`src/rtl/xadc_drp_package.sv`:
```
// Shared types and constants for the XADC DRP masters and their AXI-Stream outputs.
package xadc_drp_package;

    localparam int XADC_DRP_ADDR_WIDTH = 7;
    localparam int XADC_DRP_DATA_WIDTH = 16;

    typedef logic [XADC_DRP_ADDR_WIDTH-1:0] xadc_drp_addr_t;

    localparam xadc_drp_addr_t XADC_DRP_ADDR_VOLTAGE_CHANNEL = 7'h03;
    localparam xadc_drp_addr_t XADC_DRP_ADDR_CURRENT_CHANNEL = 7'h13;

    localparam int XADC_DRP_MULTI_MAX_CHANNELS  = 8;
    localparam int XADC_DRP_TIMEOUT_DEFAULT     = 64;
    localparam int XADC_DRP_TUSER_FRAME_ERR_BIT = 0;
    localparam int XADC_DRP_TUSER_OVERRUN_BIT   = 1;
    localparam int XADC_DRP_TUSER_WIDTH         = 2;

    typedef enum logic [1:0] {
        IDLE,
        WAIT_DRDY,
        SEND
    } xadc_drp_multi_state_t;

endpackage

```
`src/rtl/axis_interface.sv`:
```
// Generic AXI-Stream bundle; master drives the payload, slave drives tready.
interface axis_interface #(
    parameter int DATA_WIDTH = 32,
    parameter int USER_WIDTH = 2,
    parameter int ID_WIDTH   = 1,
    parameter int DEST_WIDTH = 1
);
    logic [DATA_WIDTH-1:0]   tdata;
    logic [DATA_WIDTH/8-1:0] tkeep;
    logic                    tlast;
    logic [ID_WIDTH-1:0]     tid;
    logic [DEST_WIDTH-1:0]   tdest;
    logic [USER_WIDTH-1:0]   tuser;
    logic                    tvalid;
    logic                    tready;

    modport master (output tdata, tkeep, tlast, tid, tdest, tuser, tvalid, input tready);
    modport slave  (input tdata, tkeep, tlast, tid, tdest, tuser, tvalid, output tready);
endinterface

```
`src/rtl/xadc_drp_read_timer.sv`:
```
// Loadable down-counter for DRP read timeouts; o_expired is high once the count reaches zero.
module xadc_drp_read_timer
    import xadc_drp_package::*;
#(
    parameter int TIMEOUT_CYCLES = XADC_DRP_TIMEOUT_DEFAULT
) (
    input  logic clk,
    input  logic rst,
    input  logic i_load,
    output logic o_expired
);
    localparam int CNT_W = $clog2(TIMEOUT_CYCLES);

    logic [CNT_W-1:0] r_count;

    // NOTE: sequential state uses non-blocking assignments so every flop samples pre-edge values.
    always_ff @(posedge clk or posedge rst) begin
        if (rst) begin
            r_count <= '0;
        end else if (i_load) begin
            r_count <= CNT_W'(TIMEOUT_CYCLES - 1);
        end else if (r_count != '0) begin
            r_count <= r_count - CNT_W'(1);
        end
    end

    assign o_expired = (r_count == '0);
endmodule

```
`src/rtl/xadc_drp_axis_multi_channel.sv`:
```
// On each XADC EOS reads NUM_CHANNELS DRP registers and emits them as one packed AXIS beat.
// Optional macro XADC_DRP_MULTI_OVERRUN_PORT_EN exposes the overrun counter and tuser[1] flag.
module xadc_drp_axis_multi_channel
    import xadc_drp_package::*;
#(
    parameter int             NUM_CHANNELS      = 2,
    parameter xadc_drp_addr_t CHANNEL_ADDRS [NUM_CHANNELS] =
        '{XADC_DRP_ADDR_VOLTAGE_CHANNEL, XADC_DRP_ADDR_CURRENT_CHANNEL},
    parameter int             TIMEOUT_CYCLES    = XADC_DRP_TIMEOUT_DEFAULT,
    parameter int             OVERRUN_CNT_WIDTH = 16
) (
    input  logic                           xadc_dclk,
    input  logic                           xadc_reset,
    output xadc_drp_addr_t                 xadc_daddr,
    output logic                           xadc_den,
    input  logic                           xadc_drdy,
    input  logic [XADC_DRP_DATA_WIDTH-1:0] xadc_do,
    input  logic                           xadc_eos,
    axis_interface.master                  sample_stream,
    output logic                           timeout_err
`ifdef XADC_DRP_MULTI_OVERRUN_PORT_EN
    ,
    output logic [OVERRUN_CNT_WIDTH-1:0]   overrun_count
`endif
);
    localparam int W     = XADC_DRP_DATA_WIDTH;
    localparam int IDX_W = (NUM_CHANNELS > 1) ? $clog2(NUM_CHANNELS) : 1;
    localparam logic [IDX_W-1:0] LAST_IDX = IDX_W'(NUM_CHANNELS - 1);

    if (NUM_CHANNELS < 1 || NUM_CHANNELS > XADC_DRP_MULTI_MAX_CHANNELS ||
        TIMEOUT_CYCLES < 2 || OVERRUN_CNT_WIDTH < 1) begin : g_bad_param
        $error("xadc_drp_axis_multi_channel: parameter out of range");
    end

    xadc_drp_multi_state_t            r_state;
    logic [IDX_W-1:0]                 r_idx;
    xadc_drp_addr_t                   r_daddr;
    logic                             r_den;
    logic [NUM_CHANNELS*W-1:0]        r_tdata;
    logic [XADC_DRP_TUSER_WIDTH-1:0]  r_tuser;
    logic                             r_tvalid;
    logic                             r_frame_err;
    logic                             r_timeout_err;
    logic                             r_eos_pending;

    logic             w_start, w_step, w_timed_out, w_last, w_timer_load, w_expired;
    logic             w_overrun, w_overrun_flag;
    logic [IDX_W-1:0] w_next_idx;

    assign w_start      = (r_state == IDLE) && (xadc_eos || r_eos_pending);
    assign w_step       = (r_state == WAIT_DRDY) && (xadc_drdy || w_expired);
    assign w_timed_out  = w_step && !xadc_drdy;
    assign w_last       = (r_idx == LAST_IDX);
    assign w_next_idx   = r_idx + IDX_W'(1);
    assign w_timer_load = w_start || (w_step && !w_last);
    // A second EOS while one is already queued outside IDLE is lost.
    assign w_overrun    = xadc_eos && (r_state != IDLE) && r_eos_pending;

    xadc_drp_read_timer #(
        .TIMEOUT_CYCLES (TIMEOUT_CYCLES)
    ) u_read_timer (
        .clk       (xadc_dclk),
        .rst       (xadc_reset),
        .i_load    (w_timer_load),
        .o_expired (w_expired)
    );

    always_ff @(posedge xadc_dclk or posedge xadc_reset) begin
        if (xadc_reset) begin
            r_state       <= IDLE;
            r_idx         <= '0;
            r_daddr       <= CHANNEL_ADDRS[0];
            r_den         <= 1'b0;
            r_tdata       <= '0;
            r_tuser       <= '0;
            r_tvalid      <= 1'b0;
            r_frame_err   <= 1'b0;
            r_timeout_err <= 1'b0;
            r_eos_pending <= 1'b0;
        end else begin
            case (r_state)
                IDLE: begin
                    if (w_start) begin
                        // Starting from a queued EOS consumes it; a fresh EOS in that cycle re-queues.
                        r_eos_pending <= r_eos_pending && xadc_eos;
                        r_idx         <= '0;
                        r_daddr       <= CHANNEL_ADDRS[0];
                        r_den         <= 1'b1;
                        r_frame_err   <= 1'b0;
                        r_state       <= WAIT_DRDY;
                    end
                end
                WAIT_DRDY: begin
                    r_den <= 1'b0;
                    if (xadc_eos) r_eos_pending <= 1'b1;
                    if (w_step) begin
                        for (int k = 0; k < NUM_CHANNELS; k++) begin
                            if (r_idx == IDX_W'(k)) begin
                                r_tdata[(NUM_CHANNELS-k)*W-1 -: W] <= xadc_drdy ? xadc_do : '0;
                            end
                        end
                        if (w_timed_out) begin
                            r_frame_err   <= 1'b1;
                            r_timeout_err <= 1'b1;
                        end
                        if (w_last) begin
                            r_tvalid <= 1'b1;
                            r_tuser[XADC_DRP_TUSER_FRAME_ERR_BIT] <= r_frame_err || w_timed_out;
                            r_tuser[XADC_DRP_TUSER_OVERRUN_BIT]   <= w_overrun_flag;
                            r_state  <= SEND;
                        end else begin
                            r_idx   <= w_next_idx;
                            r_daddr <= CHANNEL_ADDRS[w_next_idx];
                            r_den   <= 1'b1;
                        end
                    end
                end
                SEND: begin
                    if (xadc_eos) r_eos_pending <= 1'b1;
                    if (sample_stream.tready) begin
                        r_tvalid <= 1'b0;
                        r_state  <= IDLE;
                    end
                end
                default: r_state <= IDLE;
            endcase
        end
    end

`ifdef XADC_DRP_MULTI_OVERRUN_PORT_EN
    logic [OVERRUN_CNT_WIDTH-1:0] r_overrun_cnt;
    logic                         r_overrun_seen;

    always_ff @(posedge xadc_dclk or posedge xadc_reset) begin
        if (xadc_reset) begin
            r_overrun_cnt  <= '0;
            r_overrun_seen <= 1'b0;
        end else begin
            if (w_overrun && (r_overrun_cnt != '1)) begin
                r_overrun_cnt <= r_overrun_cnt + OVERRUN_CNT_WIDTH'(1);
            end
            if (w_step && w_last) begin
                r_overrun_seen <= 1'b0;
            end else if (w_overrun) begin
                r_overrun_seen <= 1'b1;
            end
        end
    end

    assign w_overrun_flag = r_overrun_seen || w_overrun;
    assign overrun_count  = r_overrun_cnt;
`else
    assign w_overrun_flag = 1'b0;
`endif

    assign xadc_daddr           = r_daddr;
    assign xadc_den             = r_den;
    assign timeout_err          = r_timeout_err;
    assign sample_stream.tdata  = r_tdata;
    assign sample_stream.tuser  = r_tuser;
    assign sample_stream.tvalid = r_tvalid;
    assign sample_stream.tlast  = 1'b1;
    assign sample_stream.tkeep  = '1;
    assign sample_stream.tid    = '0;
    assign sample_stream.tdest  = '0;
endmodule
```
`src/flat_wrapper.sv`:
```
// flat-port wrapper written by rule: the top's interface ports become plain ports
module xadc_drp_axis_multi_channel_flat import xadc_drp_package::*;
#(
    parameter int             NUM_CHANNELS      = 2,
    parameter xadc_drp_addr_t CHANNEL_ADDRS [NUM_CHANNELS] =
        '{XADC_DRP_ADDR_VOLTAGE_CHANNEL, XADC_DRP_ADDR_CURRENT_CHANNEL},
    parameter int             TIMEOUT_CYCLES    = XADC_DRP_TIMEOUT_DEFAULT,
    parameter int             OVERRUN_CNT_WIDTH = 16
)
  (xadc_dclk, xadc_reset, xadc_daddr, xadc_den, xadc_drdy, xadc_do, xadc_eos, timeout_err, sample_stream_tdata, sample_stream_tkeep, sample_stream_tlast, sample_stream_tid, sample_stream_tdest, sample_stream_tuser, sample_stream_tvalid, sample_stream_tready);
  axis_interface sample_stream_i ();
  input  logic xadc_dclk;
  input  logic xadc_reset;
  output xadc_drp_addr_t xadc_daddr;
  output logic xadc_den;
  input  logic xadc_drdy;
  input  logic [XADC_DRP_DATA_WIDTH-1:0] xadc_do;
  input  logic xadc_eos;
  output logic timeout_err;
  output wire logic [$bits(sample_stream_i.tdata)-1:0] sample_stream_tdata;
  output wire logic [$bits(sample_stream_i.tkeep)-1:0] sample_stream_tkeep;
  output wire logic [$bits(sample_stream_i.tlast)-1:0] sample_stream_tlast;
  output wire logic [$bits(sample_stream_i.tid)-1:0] sample_stream_tid;
  output wire logic [$bits(sample_stream_i.tdest)-1:0] sample_stream_tdest;
  output wire logic [$bits(sample_stream_i.tuser)-1:0] sample_stream_tuser;
  output wire logic [$bits(sample_stream_i.tvalid)-1:0] sample_stream_tvalid;
  input wire logic [$bits(sample_stream_i.tready)-1:0] sample_stream_tready;
  assign sample_stream_tdata = sample_stream_i.tdata;
  assign sample_stream_tkeep = sample_stream_i.tkeep;
  assign sample_stream_tlast = sample_stream_i.tlast;
  assign sample_stream_tid = sample_stream_i.tid;
  assign sample_stream_tdest = sample_stream_i.tdest;
  assign sample_stream_tuser = sample_stream_i.tuser;
  assign sample_stream_tvalid = sample_stream_i.tvalid;
  assign sample_stream_i.tready = sample_stream_tready;
  xadc_drp_axis_multi_channel #(.NUM_CHANNELS(NUM_CHANNELS), .CHANNEL_ADDRS(CHANNEL_ADDRS), .TIMEOUT_CYCLES(TIMEOUT_CYCLES), .OVERRUN_CNT_WIDTH(OVERRUN_CNT_WIDTH)) u_core (.xadc_dclk(xadc_dclk), .xadc_reset(xadc_reset), .xadc_daddr(xadc_daddr), .xadc_den(xadc_den), .xadc_drdy(xadc_drdy), .xadc_do(xadc_do), .xadc_eos(xadc_eos), .sample_stream(sample_stream_i), .timeout_err(timeout_err));
endmodule
```
`config.mk`:
```
export PLATFORM = ihp-sg13g2
export DESIGN_NAME = xadc_drp_axis_multi_channel_flat
export DESIGN_NICKNAME = d
export VERILOG_FILES = /design/src/rtl/xadc_drp_package.sv /design/src/rtl/axis_interface.sv /design/src/rtl/xadc_drp_read_timer.sv /design/src/rtl/xadc_drp_axis_multi_channel.sv /design/src/flat_wrapper.sv
export SDC_FILE = /design/constraint.sdc
export NUM_CORES = 1
export LEC_CHECK = 0
export ABC_CLOCK_PERIOD_IN_PS = 2600
export BUFFER_PORTS_ARGS = -buffer_cell sg13g2_buf_1
export CORE_UTILIZATION = 55
export DETAILED_ROUTE_END_ITERATION = 10
export PLACE_DENSITY = 0.86
export SKIP_CTS_REPAIR_TIMING = 1
export SLEW_MARGIN = 20
export SYNTH_ARGS = -nofsm -noshare
export SYNTH_HDL_FRONTEND = slang
export SYNTH_SLANG_ARGS = --single-unit
```
`constraint.sdc`:
```
create_clock -name xadc_dclk -period 2.6 [get_ports xadc_dclk]
set_input_delay 0.39 -clock xadc_dclk [delete_from_list [all_inputs] [get_ports xadc_dclk]]
set_output_delay 0.39 -clock xadc_dclk [all_outputs]
set_load 0.01 [all_outputs]
```
==> impl_metrics.toml <==
[placed_design]
placed_area_um2 = 4240
hpwlAfterDp_mm = 5.67
io_buffer_count = 57
dpl.cell_count = 278
gp_congestion = 0.519
place_ws_ns = 1.22

[global_route]
grt_use_metal4_pct = 0
overflow = 0
grt.metal3_usage_pct = 10.9
antenna_found_initial = 0
grt_use_total_pct = 7.07
grt_pass1_wl_mm = 10.8
use_metal2_pct = 18.3
busiest_layer = "Metal2"
grt_max_degree = 9
first_global_vias = 1681

[clock_network]
cts-root-buf = "buf_4"
numClockSinks = 48
tritoncts = "built"
clockBufferDepth = 2
path_clk_slew_ns = 0.05
clk-insertion-delay-late_ns = 0.22
numCtsBuffers = 9
htreeDepth = 3

[critical_path]
reg2reg_to = "u_core.sample_stream.tdata[12]"
startpoint = "u_core.u_read_timer.r_count[2]"
crit_type = "reg2reg"
critPathBufInv = 1
critical_path_depth = 5
endpoint_kind = "flop"
r2r-start = "u_core.u_read_timer.r_count[2]"
crit_required_ns = 2.71
reg2reg_slack_ns = 1.23
cpMaxStageDelayCell = "or4_1"
cpLargestDelayFamily = "simple AND/OR/NAND/NOR gates"
path_cells = "or4_1, o21ai_1, nand2b_1, buf_1, a21o_1"
crit_end = "u_core.sample_stream.tdata[12]"
cp_data_arrival_time_ns = 1.48
crit_path_max_incr_delay_ns = 0.27
cp_max_fo = 8
reg2regPathDepth = 5
worstSetupStartpointType = "flop"

[pwr]
power_mw = 2.42
power_per_cell_area_nw_per_um2 = 555
ir_drop_uv = 7150
leakage_nw = 159

[detailed_routing]
vias_per_cell = 5.33
dr.pass1.iters = 4
wl_per_cell_um = 23.9
wl_mm = 6.87
drtAntennaViolNets = 0
route.vias.total = 1531
drc_errors = 0
first_iter_violations = 62

[floorplan]
io_pins = 72
rows = 21
dieArea_um2 = 14000
die_w_um = 118
core-area_um2 = 6590
die-height_um = 118
initial_core_util_pct = 58.1
taps = 0

[timing]
hold_ws_ns = 0.292
max_freq_ghz = 0.730
hold_violations = 0
drv_fanout = 0
finalCritPeriodShare_pct = 52.7
drv_slew = 0
period_needed_ns = 1.37
tightest_slew_ns = 0.326
rsz0062_at_grt = "false"
fin_ws_ns = 1.23
finalSetupTns_ns = 0
final.setup_skew_ns = 0.00421
timing.final.setup_violations = 0
maxSlewHeadroom_pct = 87.0

[min_path]
min_path_type = "reg2reg"
worstHoldPathCells = 2
holdCritStartpoint = "u_core.r_frame_err"

[final_layout]
stdcell_count = 287
area_growth_pct = 14.0
layout.nets = 310
regArea_um2 = 2350
antennaDiodeCount = 0
fin_util_pct = 66.3
drive_gt1_share_pct = 4.53
largest_reg_flops = 32
nFillCells = 324
fin_area_um2 = 4370
multi_input_comb_area_um2 = 1130

[logic_synthesis]
ys_seq_area_share_pct = 61.4
synth_seq_cells = 48
synth_cell_types = 25
synth.avg_cell_area_um2 = 17.7
netlist_area_um2 = 3830
synth_warnings = 1
syn_inst = 216

[run]
cap_violations = 0

[status]
outcome = "complete, no violations"
## power breakdown
| group | total, mW | switching [mW] | internal (mW) |
|---|---|---|---|
| clock | 0.272 | 0.145 | 0.127 |
| sequential | 1.55 | 0.121 | 1.43 |
| combinational | 0.600 | 0.339 | 0.262 |
## kinds of logic after synthesis
family	count (synthesis)	share of synthesized area (%)
AND/OR/NAND/NOR	72	16.4
other	2	0.379
flip-flops	48	61.4
buffers and inverters	45	8.71
AO/OA/AOI/OAI	49	13.2
## layout by cell type (no fill, tap or decap)
cell type	Yosys	layout
buf_1	17	69
dfrbpq_1	48	48
o21ai_1	26	26
inv_1	23	23
nand2_1	23	23
and2_1	17	17
a21o_1	16	16
nor2_1	9	9
buf_4	2	9
tielo	1	7
tiehi	1	7
a21oi_1	6	6
nand2b_1	5	5
nor3_1	5	5
or2_1	3	3
or4_1	3	3
buf_2	1	3
nand3_1	2	2
nor3_2	1	1
nor2b_1	1	1
nor4_1	1	1
and3_1	1	1
nand3b_1	1	1
a22oi_1	1	1
## synth_stat cells
| library cell | number | area [µm²] |
|---|---|---|
| tielo | 1 | 7.26 |
| inv_1 | 23 | 125 |
| nand3_1 | 2 | 18.1 |
| buf_2 | 1 | 9.07 |
| and3_1 | 1 | 12.7 |
| a21o_1 | 16 | 203 |
| nand2b_1 | 5 | 45.4 |
| nor4_1 | 1 | 10.9 |
| nor2_1 | 9 | 65.3 |
| a21oi_1 | 6 | 54.4 |
| and2_1 | 17 | 154 |
| nor3_2 | 1 | 16.3 |
| dfrbpq_1 | 48 | 2350 |
| buf_4 | 2 | 29.0 |
| o21ai_1 | 26 | 236 |
| nor2b_1 | 1 | 9.07 |
| a22oi_1 | 1 | 10.8 |
| or4_1 | 3 | 43.5 |
| or2_1 | 3 | 27.2 |
| tiehi | 1 | 7.26 |
| buf_8 | 2 | 47.2 |
| nand3b_1 | 1 | 12.7 |
| buf_1 | 17 | 123 |
| nand2_1 | 23 | 167 |
| nor3_1 | 5 | 45.4 |
## final cells by class
class                      count  area share, %
sequential                    48           53.8
multi-input combinational    121           25.9
timing repair buffer          72           12.1
clock buffer                   9           2.99
inverter                      23           2.87
tie                           14           2.33
## worst reg2reg max path, stage delays in order (launching register included)
cell,delay (ns)
dfrbpq_1,0.22
or4_1,0.27
o21ai_1,0.21
nand2b_1,0.23
buf_1,0.19
a21o_1,0.15
## how the worst min path moves through the flow
stage | slack [ns] | to
after floorplan | 0.26 | u_core.sample_stream.tuser[0]
after global placement | 0.28 | u_core.xadc_den
after detailed placement | 0.29 | u_core.xadc_daddr[4]
after CTS | 0.30 | u_core.xadc_daddr[4]
after global routing | 0.32 | u_core.sample_stream.tdata[17]
final | 0.29 | u_core.sample_stream.tuser[0]
## routing by layer
metal | part of all wire (%) | wire length [µm]
Metal2 | 53 | 3640
Metal3 | 46 | 3190
Metal5 | 0 | 0
Metal4 | 0.54 | 37
(Power assumes the default switching activity.)
